The PDK used here is ASAP7 with modified .lib files: the timing, capacitance and power values were changed, while the .lef, .gds and wire RC files are unchanged. All results below are for the modified .lib, and differ from what the original PDK gives.

[src/rtl/dist_ram_fifo_pkg.sv]
// Shared constants and helpers for the distributed-RAM FIFO.
// Read-mode selectors and a ceil-log2 helper; no typedefs.
package dist_ram_fifo_pkg;

    localparam int FIFO_STD  = 0;
    localparam int FIFO_FWFT = 1;

    function automatic int clog2(input int value);
        int r;
        r = 0;
        while ((1 << r) < value) r++;
        return r;
    endfunction

endpackage

[src/rtl/dist_ram_sdp.sv]
// Simple-dual-port LUT RAM: WIDTH x 2^ADDR_W, sync write, async read.
// Ports: WCLK, WE, WA, D (write side); RA, O (read side).
module dist_ram_sdp #(
    parameter int WIDTH  = 8,
    parameter int ADDR_W = 5
) (
    input  logic              WCLK,
    input  logic              WE,
    input  logic [ADDR_W-1:0] WA,
    input  logic [WIDTH-1:0]  D,
    input  logic [ADDR_W-1:0] RA,
    output logic [WIDTH-1:0]  O
);

    logic [WIDTH-1:0] mem [0:(1<<ADDR_W)-1];

    always_ff @(posedge WCLK) begin
        if (WE) mem[WA] <= D;
    end

    assign O = mem[RA];

endmodule

[src/rtl/dist_ram_fifo.sv]
// Synchronous FIFO on distributed RAM with status flags and error pulses.
// Ports: CLK, RSTN (sync, low), WR_EN/WR_DATA, RD_EN/RD_DATA, FULL, EMPTY,
// ALMOST_FULL, ALMOST_EMPTY, COUNT, WR_ERR, RD_ERR.
module dist_ram_fifo
    import dist_ram_fifo_pkg::*;
#(
    parameter int WIDTH      = 8,
    parameter int DEPTH_LOG2 = 5,
    parameter int FWFT       = FIFO_STD,
    parameter int AFULL_LVL  = (1 << DEPTH_LOG2) - 2,
    parameter int AEMPTY_LVL = 2
) (
    input  logic                  CLK,
    input  logic                  RSTN,
    input  logic                  WR_EN,
    input  logic [WIDTH-1:0]      WR_DATA,
    input  logic                  RD_EN,
    output logic [WIDTH-1:0]      RD_DATA,
    output logic                  FULL,
    output logic                  EMPTY,
    output logic                  ALMOST_FULL,
    output logic                  ALMOST_EMPTY,
    output logic [DEPTH_LOG2:0]   COUNT,
    output logic                  WR_ERR,
    output logic                  RD_ERR
);

    localparam int DEPTH = 1 << DEPTH_LOG2;
    localparam int PW    = DEPTH_LOG2 + 1;

    if (AFULL_LVL > DEPTH || AEMPTY_LVL >= DEPTH) begin : g_bad_lvl
        $fatal(1, "dist_ram_fifo: threshold out of range");
    end

    logic [PW-1:0]    wr_ptr, rd_ptr;
    logic [PW-1:0]    wr_ptr_nxt, rd_ptr_nxt;
    logic [PW-1:0]    count_nxt;
    logic             wr_acc, rd_acc;
    logic             full_nxt, empty_nxt;
    logic [WIDTH-1:0] ram_o;

    assign wr_acc = WR_EN & ~FULL;
    assign rd_acc = RD_EN & ~EMPTY;

    always_comb begin
        wr_ptr_nxt = wr_ptr + PW'(wr_acc);
        rd_ptr_nxt = rd_ptr + PW'(rd_acc);
        count_nxt  = COUNT + PW'(wr_acc) - PW'(rd_acc);
        empty_nxt  = (wr_ptr_nxt == rd_ptr_nxt);
        // Same slot, opposite lap: every entry is occupied.
        full_nxt   = (wr_ptr_nxt[DEPTH_LOG2-1:0] == rd_ptr_nxt[DEPTH_LOG2-1:0])
                   && (wr_ptr_nxt[DEPTH_LOG2] != rd_ptr_nxt[DEPTH_LOG2]);
    end

    always_ff @(posedge CLK) begin
        if (!RSTN) begin
            wr_ptr       <= '0;
            rd_ptr       <= '0;
            COUNT        <= '0;
            EMPTY        <= 1'b1;
            FULL         <= 1'b0;
            ALMOST_EMPTY <= 1'b1;
            ALMOST_FULL  <= 1'b0;
            WR_ERR       <= 1'b0;
            RD_ERR       <= 1'b0;
        end else begin
            wr_ptr       <= wr_ptr_nxt;
            rd_ptr       <= rd_ptr_nxt;
            COUNT        <= count_nxt;
            EMPTY        <= empty_nxt;
            FULL         <= full_nxt;
            ALMOST_EMPTY <= (count_nxt <= PW'(AEMPTY_LVL));
            ALMOST_FULL  <= (count_nxt >= PW'(AFULL_LVL));
            WR_ERR       <= WR_EN & FULL;
            RD_ERR       <= RD_EN & EMPTY;
        end
    end

    // Writes in the reset cycle must not land in the array.
    dist_ram_sdp #(
        .WIDTH  (WIDTH),
        .ADDR_W (DEPTH_LOG2)
    ) u_ram (
        .WCLK (CLK),
        .WE   (wr_acc & RSTN),
        .WA   (wr_ptr[DEPTH_LOG2-1:0]),
        .D    (WR_DATA),
        .RA   (rd_ptr[DEPTH_LOG2-1:0]),
        .O    (ram_o)
    );

    if (FWFT == FIFO_FWFT) begin : g_fwft
        assign RD_DATA = ram_o;
    end else begin : g_std
        logic [WIDTH-1:0] rd_q;

        always_ff @(posedge CLK) begin
            if (!RSTN) begin
                rd_q <= '0;
            end else if (rd_acc) begin
                rd_q <= ram_o;
            end
        end

        assign RD_DATA = rd_q;
    end

endmodule

[config.mk]
export PLATFORM = asap7
export DESIGN_NAME = dist_ram_fifo
export DESIGN_NICKNAME = d
export VERILOG_FILES = /design/src/rtl/dist_ram_fifo_pkg.sv /design/src/rtl/dist_ram_sdp.sv /design/src/rtl/dist_ram_fifo.sv
export SDC_FILE = /design/constraint.sdc
export NUM_CORES = 1
export LEC_CHECK = 0
export ABC_AREA = 1
export BC_NLDM_LIB_FILES = /design/modified/asap7sc7p5t_AO_RVT_FF_nldm_211120.lib /design/modified/asap7sc7p5t_INVBUF_RVT_FF_nldm_220122.lib /design/modified/asap7sc7p5t_OA_RVT_FF_nldm_211120.lib /design/modified/asap7sc7p5t_SIMPLE_RVT_FF_nldm_211120.lib /design/modified/asap7sc7p5t_SEQ_RVT_FF_nldm_220123.lib
export BUFFER_PORTS_ARGS = -buffer_cell BUFx3_ASAP7_75t_R
export CORE_MARGIN = 1
export CORE_UTILIZATION = 40
export CORNER = BC
export CTS_CLUSTER_DIAMETER = 50
export DETAILED_ROUTE_END_ITERATION = 8
export GPL_ROUTABILITY_DRIVEN = 0
export PLACE_DENSITY_LB_ADDON = 0.05
export SLEW_MARGIN = 20
export SYNTH_ARGS = -nofsm -noshare
export SYNTH_HDL_FRONTEND = slang
export SYNTH_SLANG_ARGS = --single-unit
[constraint.sdc]
# times in ps, capacitances in fF
create_clock -name CLK -period 180 [get_ports CLK]
set_input_delay 36 -clock CLK [delete_from_list [all_inputs] [get_ports CLK]]
set_output_delay 36 -clock CLK [all_outputs]
set_load 1 [all_outputs]
[asap7_excerpts/config.mk]
# From asap7/config.mk (excerpt)
# The design's config.mk overrides what is set with ?=.
export DONT_USE_CELLS          = *x1p*_ASAP7* *xp*_ASAP7*
export DONT_USE_CELLS          += SDF* ICG*
export MIN_ROUTING_LAYER       ?= M2
export MIN_CLK_ROUTING_LAYER   ?= M4
export MAX_ROUTING_LAYER       ?= M7
[asap7_excerpts/tech.lef]
# From asap7/lef/asap7_tech_1x_201209.lef (excerpt)
LAYER M1
  TYPE ROUTING ;
  DIRECTION VERTICAL ;
  PITCH 0.036 ;
  WIDTH 0.018 ;
END M1
LAYER M2
  TYPE ROUTING ;
  DIRECTION HORIZONTAL ;
  WIDTH 0.018 ;
  PITCH 0.045 0.036 ;
END M2
LAYER M3
  TYPE ROUTING ;
  DIRECTION VERTICAL ;
  PITCH 0.036 ;
  WIDTH 0.018 ;
END M3
LAYER M4
  TYPE ROUTING ;
  DIRECTION HORIZONTAL ;
  PITCH 0.048 ;
  WIDTH 0.024 ;
END M4
LAYER M5
  TYPE ROUTING ;
  DIRECTION VERTICAL ;
  PITCH 0.048 ;
  WIDTH 0.024 ;
END M5
LAYER M6
  TYPE ROUTING ;
  DIRECTION HORIZONTAL ;
  PITCH 0.064 ;
  WIDTH 0.032 ;
END M6
LAYER M7
  TYPE ROUTING ;
  DIRECTION VERTICAL ;
  PITCH 0.064 ;
  WIDTH 0.032 ;
  TYPE ROUTING ;
  DIRECTION VERTICAL ;
END M7
# From asap7/lef/asap7sc7p5t_28_R_1x_220121a.lef (excerpt)
SITE asap7sc7p5t
  CLASS CORE ;
  SIZE 0.054 BY 0.270 ;
END asap7sc7p5t
[asap7_excerpts/setRC.tcl]
# From asap7/setRC.tcl (excerpt)
# kohm/um and fF/um, for estimates until the routed wires are extracted.
set_layer_rc -layer M2 -resistance 4.62311E-02 -capacitance 1.84542E-01
set_layer_rc -layer M3 -resistance 3.63251E-02 -capacitance 1.53955E-01
set_layer_rc -layer M4 -resistance 2.03083E-02 -capacitance 1.89434E-01
set_layer_rc -layer M5 -resistance 1.93005E-02 -capacitance 1.71593E-01
set_layer_rc -layer M6 -resistance 1.18619E-02 -capacitance 1.76146E-01
set_layer_rc -layer M7 -resistance 1.25311E-02 -capacitance 1.47030E-01
set_wire_rc -signal -resistance 3.23151E-02 -capacitance 1.73323E-01
set_wire_rc -clock -resistance 5.13971E-02 -capacitance 1.44549E-01
[asap7_excerpts/modified/cells.lib]
/* modified .lib: these are not the original PDK's values */
/* Excerpt of the modified library that the flow read. It holds, for a selection of cell families,
   the type with the most total area after synthesis. It also covers part of the worst setup path
   after synthesis. Delay tables are given for some arcs of that path, cut to the rows and columns
   near its slews and loads. Of an arc's conditions, only those that set its delay on the path are
   kept. The other tables are samples, cut to their first index points. Units and nominal
   conditions, the same in each file, are given once. Everything else is left out. */
/* /design/modified/asap7sc7p5t_AO_RVT_FF_nldm_211120.lib (modified) */
library (asap7sc7p5t_AO_RVT_FF_nldm_211120) {
  delay_model : table_lookup;
  capacitive_load_unit (1,ff);
  leakage_power_unit : "1pW";
  time_unit : "1ps";
  voltage_unit : "1V";
  nom_voltage : 0.77;
  lu_table_template (delay_template_7x7_x1) {
    variable_1 : input_net_transition;
    variable_2 : total_output_net_capacitance;
  }
  power_lut_template (power_template_7x7_x1) {
    variable_1 : input_transition_time;
    variable_2 : total_output_net_capacitance;
  }
  cell (AO21x1_ASAP7_75t_R) {
    area : 0.08748;
    leakage_power () {
      value : 91.8569;
    }
    pin (Y) {
      direction : output;
      function : "(A1 * A2) + (B)";
      max_capacitance : 46.08;
      timing () {
        related_pin : "A1";
        timing_sense : positive_unate;
        timing_type : combinational;
        cell_rise (delay_template_7x7_x1) {
          index_1 ("5, 10, 20");
          index_2 ("0.72, 1.44");
          values ( \
            "12.4286, 14.7214", \
            "13.3135, 15.6101", \
            "14.7787, 17.1173" \
          );
        }
      }
      internal_power () {
        related_pin : "B";
        when : "(!A1 * !A2)";
        rise_power (power_template_7x7_x1) {
          index_1 ("5, 10, 20");
          index_2 ("0.72, 1.44, 2.88");
          values ( \
            "0.211757, 0.221719, 0.230358", \
            "0.201589, 0.209787, 0.218729", \
            "0.195636, 0.203067, 0.21251" \
          );
        }
      }
    }
    pin (A1) {
      direction : input;
      capacitance : 0.719209;
    }
    pin (A2) {
      direction : input;
      capacitance : 0.735641;
    }
    pin (B) {
      direction : input;
      capacitance : 0.735977;
    }
  }
}
/* /design/modified/asap7sc7p5t_INVBUF_RVT_FF_nldm_220122.lib (modified) */
library (asap7sc7p5t_INVBUF_RVT_FF_nldm_211120) {
  lu_table_template (delay_template_7x7_x1) {
    variable_1 : input_net_transition;
    variable_2 : total_output_net_capacitance;
  }
  cell (BUFx2_ASAP7_75t_R) {
    area : 0.0729;
    leakage_power () {
      value : 111.333;
    }
    pin (Y) {
      direction : output;
      function : "A";
      max_capacitance : 92.16;
    }
    pin (A) {
      direction : input;
      capacitance : 0.871333;
    }
  }
  cell (BUFx3_ASAP7_75t_R) {
    area : 0.08748;
    pin (Y) {
      direction : output;
      function : "A";
      max_capacitance : 92.16;
      timing () {
        related_pin : "A";
        timing_sense : positive_unate;
        timing_type : combinational;
        cell_rise (delay_template_7x7_x1) {
          index_1 ("5, 10, 20");
          index_2 ("11.52, 23.04");
          values ( \
            "12.6751, 18.7418", \
            "13.5532, 19.6207", \
            "15.1385, 21.2081" \
          );
        }
      }
    }
    pin (A) {
      direction : input;
      capacitance : 1.0472;
    }
  }
  cell (INVx1_ASAP7_75t_R) {
    area : 0.04374;
    leakage_power () {
      value : 30.6592;
    }
    pin (Y) {
      direction : output;
      function : "!A";
      max_capacitance : 46.08;
      timing () {
        related_pin : "A";
        timing_sense : negative_unate;
        timing_type : combinational;
        cell_rise (delay_template_7x7_x1) {
          index_1 ("5, 10");
          index_2 ("0.72, 1.44, 2.88");
          values ( \
            "5.09658, 7.03448, 10.8292", \
            "6.54694, 8.68469, 12.4623" \
          );
        }
      }
    }
    pin (A) {
      direction : input;
      capacitance : 1.03241;
    }
  }
}
/* /design/modified/asap7sc7p5t_OA_RVT_FF_nldm_211120.lib (modified) */
library (asap7sc7p5t_OA_RVT_FF_nldm_211120) {
  lu_table_template (delay_template_7x7_x1) {
    variable_1 : input_net_transition;
    variable_2 : total_output_net_capacitance;
  }
  cell (OA21x2_ASAP7_75t_R) {
    area : 0.10206;
    pin (Y) {
      direction : output;
      function : "(A1 * B) + (A2 * B)";
      max_capacitance : 92.16;
      timing () {
        related_pin : "B";
        timing_sense : positive_unate;
        timing_type : combinational;
        when : "(A1 * !A2)";
        cell_rise (delay_template_7x7_x1) {
          index_1 ("5, 10, 20");
          index_2 ("1.44, 2.88, 5.76");
          values ( \
            "13.4631, 15.5803, 19.2147", \
            "14.2251, 16.341, 19.9756", \
            "15.7132, 17.8262, 21.4636" \
          );
        }
      }
    }
    pin (A1) {
      direction : input;
      capacitance : 0.766763;
    }
    pin (A2) {
      direction : input;
      capacitance : 0.804128;
    }
    pin (B) {
      direction : input;
      capacitance : 0.789038;
    }
  }
  cell (OAI21x1_ASAP7_75t_R) {
    area : 0.11664;
    leakage_power () {
      value : 112.637;
    }
    pin (Y) {
      direction : output;
      function : "(!A1 * !A2) + (!B)";
      max_capacitance : 46.08;
    }
    pin (A1) {
      direction : input;
      capacitance : 1.53662;
    }
    pin (A2) {
      direction : input;
      capacitance : 1.33786;
    }
    pin (B) {
      direction : input;
      capacitance : 1.70982;
    }
  }
}
/* /design/modified/asap7sc7p5t_SIMPLE_RVT_FF_nldm_211120.lib (modified) */
library (asap7sc7p5t_SIMPLE_RVT_FF_nldm_250407) {
  lu_table_template (delay_template_7x7) {
    variable_1 : input_net_transition;
    variable_2 : total_output_net_capacitance;
  }
  power_lut_template (power_template_7x7) {
    variable_1 : input_transition_time;
    variable_2 : total_output_net_capacitance;
  }
  cell (AND2x2_ASAP7_75t_R) {
    area : 0.08748;
    cell_leakage_power : 110.581;
    leakage_power () {
      value : 110.581;
    }
    pin (Y) {
      direction : output;
      function : "(A * B)";
      max_capacitance : 92.16;
    }
    pin (A) {
      direction : input;
      capacitance : 0.735185;
    }
    pin (B) {
      direction : input;
      capacitance : 0.750114;
    }
  }
  cell (AND4x1_ASAP7_75t_R) {
    area : 0.10206;
    pin (Y) {
      direction : output;
      function : "(A * B * C * D)";
      max_capacitance : 46.08;
      timing () {
        related_pin : "D";
        timing_sense : positive_unate;
        timing_type : combinational;
        cell_rise (delay_template_7x7) {
          index_1 ("10, 20, 40");
          index_2 ("0.72, 1.44");
          values ( \
            "24.13, 27.274", \
            "25.2637, 28.4073", \
            "26.829, 30.0504" \
          );
        }
      }
    }
    pin (A) {
      direction : input;
      capacitance : 0.854867;
    }
    pin (B) {
      direction : input;
      capacitance : 0.798017;
    }
    pin (C) {
      direction : input;
      capacitance : 0.795744;
    }
    pin (D) {
      direction : input;
      capacitance : 0.819073;
    }
  }
  cell (FAx1_ASAP7_75t_R) {
    area : 0.20412;
    cell_leakage_power : 232.688;
    leakage_power () {
      value : 232.688;
    }
    pin (CON) {
      direction : output;
      function : "(!A * !B) + (!A * !CI) + (!B * !CI)";
      max_capacitance : 46.08;
      timing () {
        related_pin : "A";
        timing_sense : negative_unate;
        timing_type : combinational;
        cell_rise (delay_template_7x7) {
          index_1 ("5, 10, 20");
          index_2 ("0.72, 1.44, 2.88");
          values ( \
            "8.2872, 10.5173, 14.9286", \
            "9.08624, 11.3239, 15.7482", \
            "10.5479, 12.7854, 17.2209" \
          );
        }
      }
    }
    pin (SN) {
      direction : output;
      function : "(A * B * !CI) + (A * !B * CI) + (!A * B * CI) + (!A * !B * !CI)";
      max_capacitance : 46.08;
    }
    pin (A) {
      direction : input;
      capacitance : 2.41107;
    }
    pin (B) {
      direction : input;
      capacitance : 2.64554;
    }
    pin (CI) {
      direction : input;
      capacitance : 1.94852;
    }
  }
  cell (NAND2x1_ASAP7_75t_R) {
    area : 0.08748;
    cell_leakage_power : 95.6599;
    leakage_power () {
      value : 95.6599;
    }
    pin (Y) {
      direction : output;
      function : "(!A) + (!B)";
      max_capacitance : 46.08;
      timing () {
        related_pin : "B";
        timing_sense : negative_unate;
        timing_type : combinational;
        cell_fall (delay_template_7x7) {
          index_1 ("20, 40, 80");
          index_2 ("5.76, 11.52");
          values ( \
            "13.3835, 21.1788", \
            "16.997, 25.3235", \
            "21.5997, 32.4461" \
          );
        }
      }
    }
    pin (A) {
      direction : input;
      capacitance : 1.5861;
    }
    pin (B) {
      direction : input;
      capacitance : 1.58841;
    }
  }
  cell (NOR2x1_ASAP7_75t_R) {
    area : 0.08748;
    cell_leakage_power : 61.4697;
    leakage_power () {
      value : 61.4697;
    }
    pin (Y) {
      direction : output;
      function : "(!A * !B)";
      max_capacitance : 46.08;
      timing () {
        related_pin : "A";
        timing_sense : negative_unate;
        timing_type : combinational;
        cell_rise (delay_template_7x7) {
          index_1 ("5, 10, 20");
          index_2 ("0.72, 1.44, 2.88");
          values ( \
            "6.93307, 8.86336, 12.6387", \
            "8.1784, 10.1703, 13.9646", \
            "9.78279, 12.1577, 16.3737" \
          );
        }
      }
      internal_power () {
        related_pin : "B";
        rise_power (power_template_7x7) {
          index_1 ("5, 10, 20");
          index_2 ("0.72, 1.44");
          values ( \
            "0.821716, 0.840705", \
            "0.800602, 0.816351", \
            "0.796871, 0.804862" \
          );
        }
      }
    }
    pin (A) {
      direction : input;
      capacitance : 1.62327;
    }
    pin (B) {
      direction : input;
      capacitance : 1.64524;
    }
  }
  cell (OR3x1_ASAP7_75t_R) {
    area : 0.08748;
    cell_leakage_power : 69.8944;
    leakage_power () {
      value : 69.8944;
    }
    pin (Y) {
      direction : output;
      function : "(A) + (B) + (C)";
      max_capacitance : 46.08;
      timing () {
        related_pin : "A";
        timing_sense : positive_unate;
        timing_type : combinational;
        cell_rise (delay_template_7x7) {
          index_1 ("5, 10, 20");
          index_2 ("0.72, 1.44");
          values ( \
            "9.08683, 10.9802", \
            "10.3669, 12.2626", \
            "12.1154, 14.0384" \
          );
        }
      }
    }
    pin (A) {
      direction : input;
      capacitance : 0.804045;
    }
    pin (B) {
      direction : input;
      capacitance : 0.75422;
    }
    pin (C) {
      direction : input;
      capacitance : 0.79491;
    }
  }
  cell (XOR2x2_ASAP7_75t_R) {
    area : 0.16038;
    cell_leakage_power : 236.58;
    leakage_power () {
      value : 236.58;
    }
    pin (Y) {
      direction : output;
      function : "(A * !B) + (!A * B)";
      max_capacitance : 92.16;
      timing () {
        related_pin : "A";
        timing_sense : non_unate;
        timing_type : combinational;
        cell_rise (delay_template_7x7) {
          index_1 ("5, 10");
          index_2 ("1.44, 2.88");
          values ( \
            "17.1338, 19.0513", \
            "18.2221, 20.1427" \
          );
        }
      }
    }
    pin (A) {
      direction : input;
      capacitance : 1.08545;
    }
    pin (B) {
      direction : input;
      capacitance : 1.1791;
    }
  }
}
/* /design/modified/asap7sc7p5t_SEQ_RVT_FF_nldm_220123.lib (modified) */
library (asap7sc7p5t_SEQ_RVT_FF_nldm_220123) {
  lu_table_template (delay_template_7x7) {
    variable_1 : input_net_transition;
    variable_2 : total_output_net_capacitance;
  }
  power_lut_template (passive_power_template_7x1) {
    variable_1 : input_transition_time;
  }
  cell (DFFHQNx1_ASAP7_75t_R) {
    area : 0.2916;
    leakage_power () {
      value : 235.089;
    }
    pin (QN) {
      direction : output;
      function : "IQN";
      max_capacitance : 46.08;
      timing () {
        related_pin : "CLK";
        timing_sense : non_unate;
        timing_type : rising_edge;
        cell_rise (delay_template_7x7) {
          index_1 ("5, 10");
          index_2 ("0.72, 1.44, 2.88");
          values ( \
            "19.5778, 21.51, 24.6691", \
            "20.4901, 22.3992, 25.5619" \
          );
        }
      }
    }
    pin (CLK) {
      direction : input;
      capacitance : 0.54811;
      internal_power () {
        when : "(!D * !QN)";
        fall_power (passive_power_template_7x1) {
          index_1 ("5, 10");
          values ( \
            "1.2044, 1.19468" \
          );
        }
      }
    }
    pin (D) {
      direction : input;
      capacitance : 0.652417;
    }
    ff (IQN,IQNN) {
      clocked_on : "CLK";
      next_state : "!D";
    }
  }
}
# results with the modified .lib
# Yosys cells after proc, flatten, opt, wreduce, memory -nomap -nowiden
# Memories as Yosys holds them, arrays and structs flattened. A register that Yosys moved wholly into a read port is not among the register bits.
# Index checks and enable logic that the tools add are counted.
dict set report op_classes {
  reduce_logical 2
  n_addsub 4
  bitwise 7
  magnitude_cmp 2
  n_shift 0
  mux 2
  multipliers 0
  eq_ne 3
  n_div 0
}
# op n
set op_table {}
lappend op_table {{$add A6 B1 Y6} 3}
lappend op_table {{$eq A6 B6 Y1} 1}
lappend op_table {{$ge A6 B5 Y1 const B} 1}
lappend op_table {{$le A6 B2 Y1 const B} 1}
lappend op_table {{$sub A6 B1 Y6} 1}
lappend op_table {{$and A1 B1 Y1} 5}
lappend op_table {{$eq A5 B5 Y1} 1}
lappend op_table {{$mux W1} 2}
lappend op_table {{$not A1 Y1} 2}
lappend op_table {{$logic_and A1 B1 Y1} 1}
lappend op_table {{$logic_not A1 Y1} 1}
lappend op_table {{$ne A1 B1 Y1} 1}
dict set report totals {
  mem_count 1
  latch_bits 0
  mem_bits_ro 0
  word_cells 30
  ram_bits 256
  register_bits 24
  inputBits 12
}
# name depth word_bits read_ports rd_clocked_by_memory_dff write_ports line
set memory_table {}
lappend memory_table {u_ram.mem 32 8 1 1 1 dist_ram_sdp.sv:15} ;# logic [WIDTH-1:0] mem [0:(1<<ADDR_W)-1];

# Longest topological paths before layout
dict set report depth {
  ltp_word 5
  ltp_mapped 11
  depth_no_buf 10
}

# Modules after synthesis
# A second synthesis with hierarchy kept.
dict set report unflattened {
  hier_cells 1644
  area_unflattened_um2 224.517
}
# module n_inst seq_area_each_um2 area_each_um2 cells_per_inst
set by_module_without_submodules {}
lappend by_module_without_submodules {dist_ram_sdp 1 74.650 200.140 1462}
lappend by_module_without_submodules {dist_ram_fifo 1 9.331 24.378 182}

# Worst setup path after synthesis
# No wires, ideal clock.
dict set report synth_path {
  path_kind {in2reg}
  startpoint {input port RSTN}
  endpoint {memory u_ram.mem[12][5]}
  path_stages 8
  required_time_ps 171.3
  path_buffers 3
  arrival_ps 173.5
  setup_time_ps 8.7
  path_slack_ps -2.1
  cell_sequence {BUFx3 -> AND4x1 -> BUFx2 -> AND2x6 -> NAND2x1 -> BUFx3 -> NAND2x1 -> OA21x2}
}
dict set report synth_via {
  elab_chain_len 3
}
# element line
set synth_rtl {}
lappend synth_rtl {{start: declaration} dist_ram_fifo.sv:14} ;# input logic RSTN,
lappend synth_rtl {{$and A1 B1 Y1} dist_ram_fifo.sv:85} ;# .WE (wr_acc & RSTN),
lappend synth_rtl {{$mux W1} dist_ram_sdp.sv:18} ;# if (WE) mem[WA] <= D;
lappend synth_rtl {{$mux W1 (implied by the code)} dist_ram_sdp.sv:18}
lappend synth_rtl {{end: declaration} dist_ram_sdp.sv:15}
# No other way between the ends.

# Use of the excerpt's cells after synthesis
# cell n area_um2
set synth_cell_usage {}
lappend synth_cell_usage {DFFHQNx1 288 83.981}
lappend synth_cell_usage {NOR2x1 296 25.894}
lappend synth_cell_usage {AO21x1 231 20.208}
lappend synth_cell_usage {OAI21x1 119 13.880}
lappend synth_cell_usage {NAND2x1 147 12.860}
lappend synth_cell_usage {OA21x2 103 10.512}
lappend synth_cell_usage {INVx1 206 9.010}
lappend synth_cell_usage {BUFx2 100 7.290}
lappend synth_cell_usage {XOR2x2 20 3.208}
lappend synth_cell_usage {AND2x2 20 1.750}
lappend synth_cell_usage {BUFx3 17 1.487}
lappend synth_cell_usage {OR3x1 4 0.350}
lappend synth_cell_usage {FAx1 1 0.204}
lappend synth_cell_usage {AND4x1 1 0.102}
lappend synth_cell_usage {{types not in the excerpt (16)} 192 25.865}
lappend synth_cell_usage {total 1745 216.600}

# Cell delays on the worst setup path before layout
# No wires, ideal clock.
dict set report synth_path_start {
  path_kind {in2reg}
  input_arrival_ps 36.0
}
# cell arc edge_in_out in_slew_ps fanout load_fF arc_delay_ps t_out_ps
set synth_arcs {}
lappend synth_arcs {BUFx3 A->Y rise->rise 0.0 8 12.63 12.4 48.4}
lappend synth_arcs {AND4x1 D->Y rise->rise 16.6 1 0.87 25.5 73.9}
lappend synth_arcs {BUFx2 A->Y rise->rise 12.6 9 8.14 14.6 88.5}
lappend synth_arcs {AND2x6 A->Y rise->rise 15.9 8 17.71 29.1 117.5}
lappend synth_arcs {NAND2x1 B->Y rise->fall 25.2 7 10.58 21.0 138.5}
lappend synth_arcs {BUFx3 A->Y fall->fall 35.0 10 9.61 16.6 155.1}
lappend synth_arcs {NAND2x1 B->Y fall->rise 11.5 1 0.79 5.6 160.7}
lappend synth_arcs {OA21x2 B->Y rise->rise 8.0 1 0.65 12.8 173.5}
dict set report synth_path_end {
  arrival_ps 173.5
  required_time_ps 171.3
  path_slack_ps -2.1
}

# results with the modified .lib
==> results.txt <==
status -> complete, no violations
core area -> 533 µm²
cell area after synthesis -> 217 µm²
Critical Path Max Stage Delay -> 26 ps
DRC Markers -> 0
FP Rows -> 85
Synthesis Warnings -> 1
worst skew pair latency -> 42 ps
Startpoint Class -> register
vias in the first global route -> 12300
post-route minimum period -> 170 ps
area grow syn2layout -> 7.56%
# IOs -> 32
Inserted Diodes -> 0
CTS sink count -> 288
final wirelength -> 4910 µm
drt wl/cell -> 2.50 µm
first-pass GRT wire length -> 7260 µm
Fmax -> 5890 MHz
CP most frequent cell -> NAND3x1
worst-margin pin slew -> 114 ps
die width -> 25.3 µm
HPWL Detailed -> 3410 µm
cell breakdown of the critical path -> BUFx3 > BUFx6f > OAI21x1 > NAND3x1 > NAND3x1 > NAND3x1 > NAND2x1 > AOI21x1
clock network fraction of total power -> 26.3%
Final #Nets -> 1796
Sw Pwr -> 2.28 mW
max cap viols -> 0
via count -> 13700
Finished Cell Area -> 233 µm²
sequential share of power -> 49.4%
GRT Total Usage -> 9.20%
Core Util, Final -> 43.7%
PortBufs -> 31
Initial Util -> 40.6%
final setup margin -> 10.2 ps
Max VDD drop -> 12.1 mV
combinational fraction of design power -> 24.3%
placed inst area -> 228 µm²
Crit Path Category -> register to register
Post-CTS Setup Repair Bufs -> 0
clk_skew -> 6.12 ps
clk buf depth -> 3
Power Total -> 9.33 mW
Power Density -> 40000 nW/µm²
Mapped Avg Cell Area -> 0.124 µm²
Sw Ratio -> 24.4%
RSZ-0062 raised after global routing -> false
Hold Fails Final Rpt -> 0
Setup TNS -> 0 ps
die area -> 639 µm²
drt pass-1 iters -> 4
Root Driver -> BUFx8
Crit path arrival time -> 205 ps
slowest stage cell, crit path -> DFFHQNx1
1st-iter DRT viols -> 233
CTS buffer count -> 14
global route overflow -> 0
Final Setup Violations -> 0
Crit path required time -> 215 ps
CTS clock-pin slew for the worst setup and hold paths -> 10 ps
H-tree levels -> 1
post-synthesis cell count -> 1745
die span in y -> 25.3 µm
vias per cell -> 7.01
Hold Buf Count CTS -> 0
count of state elements after synthesis -> 288
pre-CTS setup slack -> -1.74 ps
crit path max fanout -> 20
largest net degree at the start of global routing -> 33
CTS tree -> built
final period utilization -> 94.3%
min-delay worst type -> input port to register
Internal Power -> 7.05 mW
share of cells above drive strength 1 -> 20.5%
Setup crit end kind -> register
post-synthesis sequential area ratio -> 38.8%
slew margin rel. -> 64.2%
Distinct cells, synth -> 30
leakage -> 217 nW
PostCTS Resize Cnt -> 0
post-route antenna net violation count -> 0
Slew Viols, Final -> 0
syn_nets -> 1758
through the flow:
stage,hold WS (ps),instances
3_5_place_dp,31.1,1937
4_1_cts,3.47,1961
5_1_grt,3.78,1961
2_1_floorplan,30.7,1745
3_3_place_gp,31.2,1937
6_report,6.99,1961
state kept, by name, indices dropped and copies added, names as in the netlist:
signal and count:
u_ram.mem 256, ALMOST_FULL 1, FULL 1, COUNT 6, rd_ptr 6, EMPTY 1, ALMOST_EMPTY 1, RD_ERR 1
wr_ptr 6, RD_DATA 8, WR_ERR 1
power by group through the flow:
stage                     combinational [mW]  sequential (mW)  clock [mW]
after global routing                    2.35             4.61        2.54
after global placement                  2.28             4.74           0
after detailed placement                2.28             4.74           0
after CTS                               2.28             4.62        2.48
final                                   2.27             4.61        2.45
after floorplan                         1.85             4.72           0
synthesized netlist by cell type:
| library cell | count | share of area (%) |
|---|---|---|
| FAx1 | 1 | 0.094 |
| NOR2x1 | 296 | 12 |
| XOR2x2 | 20 | 1.5 |
| AND4x1 | 1 | 0.047 |
| DFFHQNx1 | 288 | 39 |
| AND2x2 | 20 | 0.81 |
| OR4x1 | 1 | 0.047 |
| AND2x6 | 1 | 0.081 |
| XNOR2x2 | 8 | 0.59 |
| BUFx2 | 100 | 3.4 |
| AO21x1 | 231 | 9.3 |
| OA21x2 | 103 | 4.9 |
| OAI21x1 | 119 | 6.4 |
| NAND2x2 | 13 | 0.88 |
| NOR3x1 | 1 | 0.074 |
| INVx2 | 5 | 0.13 |
| INVx1 | 206 | 4.2 |
| AOI21x1 | 49 | 2.6 |
| NAND2x1 | 147 | 5.9 |
| INVx5 | 1 | 0.047 |
| INVx3 | 1 | 0.034 |
| INVx4 | 1 | 0.040 |
| BUFx3 | 17 | 0.69 |
| AND2x4 | 4 | 0.27 |
| NOR2x2 | 3 | 0.20 |
| AO21x2 | 14 | 0.66 |
| BUFx6f | 7 | 0.47 |
| OR3x1 | 4 | 0.16 |
| AND3x1 | 11 | 0.44 |
| NAND3x1 | 72 | 5.3 |
routing by layer:
metal | wire length, µm | GRT usage (%)
M5 | 72 | 1.26
M4 | 197 | 1.07
M2 | 2210 | 22.9
M7 | 0 | 0
M3 | 2420 | 19.2
M6 | 0 | 0
cells by family (layout without fill, tap and decap cells):
kind of cell,Yosys count,in the layout,share of synthesized area [%]
adder cells (fa/ha/maj),1,1,0.0942
AND/OR/NAND/NOR,574,574,26.2
XOR/XNOR,28,28,2.07
AO/OA/AOI/OAI,516,516,23.9
buffers and inverters,338,384,8.94
flip-flops,288,288,38.8
critical path, delay by kind of cell (launching register included):
kind | cells | cell delay, ps
buffers and inverters | 2 | 23
AO/OA/AOI/OAI | 2 | 31
flip-flops | 1 | 26
AND/OR/NAND/NOR | 4 | 43
worst paths after layout:
kind,from,cells past startpoint,end,slack (ps)
setup / recovery,rd_ptr[1],8,RD_DATA[1],10
hold / removal,RD_EN,2,RD_ERR,7
setup reg to reg,rd_ptr[1],8,RD_DATA[1],10
hold reg to reg,u_ram.mem[9][2],2,u_ram.mem[9][2],31
cell usage in the layout (no fill, tap or decap), types with 3 or more instances in the layout:
master    synthesis  final
INVx3             1      5
NAND3x1          72     72
NAND2x2          13     13
INVx2             5      7
DFFHQNx1        288    287
OR3x1             4      4
AO21x2           14     14
AOI21x1          49     49
XOR2x2           20     20
BUFx6f            7     44
AO21x1          231    231
BUFx16f           0     12
BUFx8             0      3
AND2x2           20     20
AND2x4            4      4
NAND2x1         147    147
NOR2x2            3      3
OAI21x1         119    119
NOR2x1          296    296
OA21x2          103    103
INVx1           206    203
BUFx3            17    101
AND3x1           11     11
XNOR2x2           8      8
layout make-up:
| class | count | area, µm² |
|---|---|---|
| Multi-Input combinational cell | 1119 | 113 |
| Timing Repair Buffer | 146 | 15.7 |
| Clock inverter | 4 | 0.306 |
| Inverter | 214 | 9.62 |
| Sequential cell | 288 | 84.0 |
| Tap cell | 170 | 4.96 |
| Clock buffer | 20 | 5.15 |
| Fill cell | 2715 | 300 |
No activity file was read; power rests on OpenSTA's default activity.
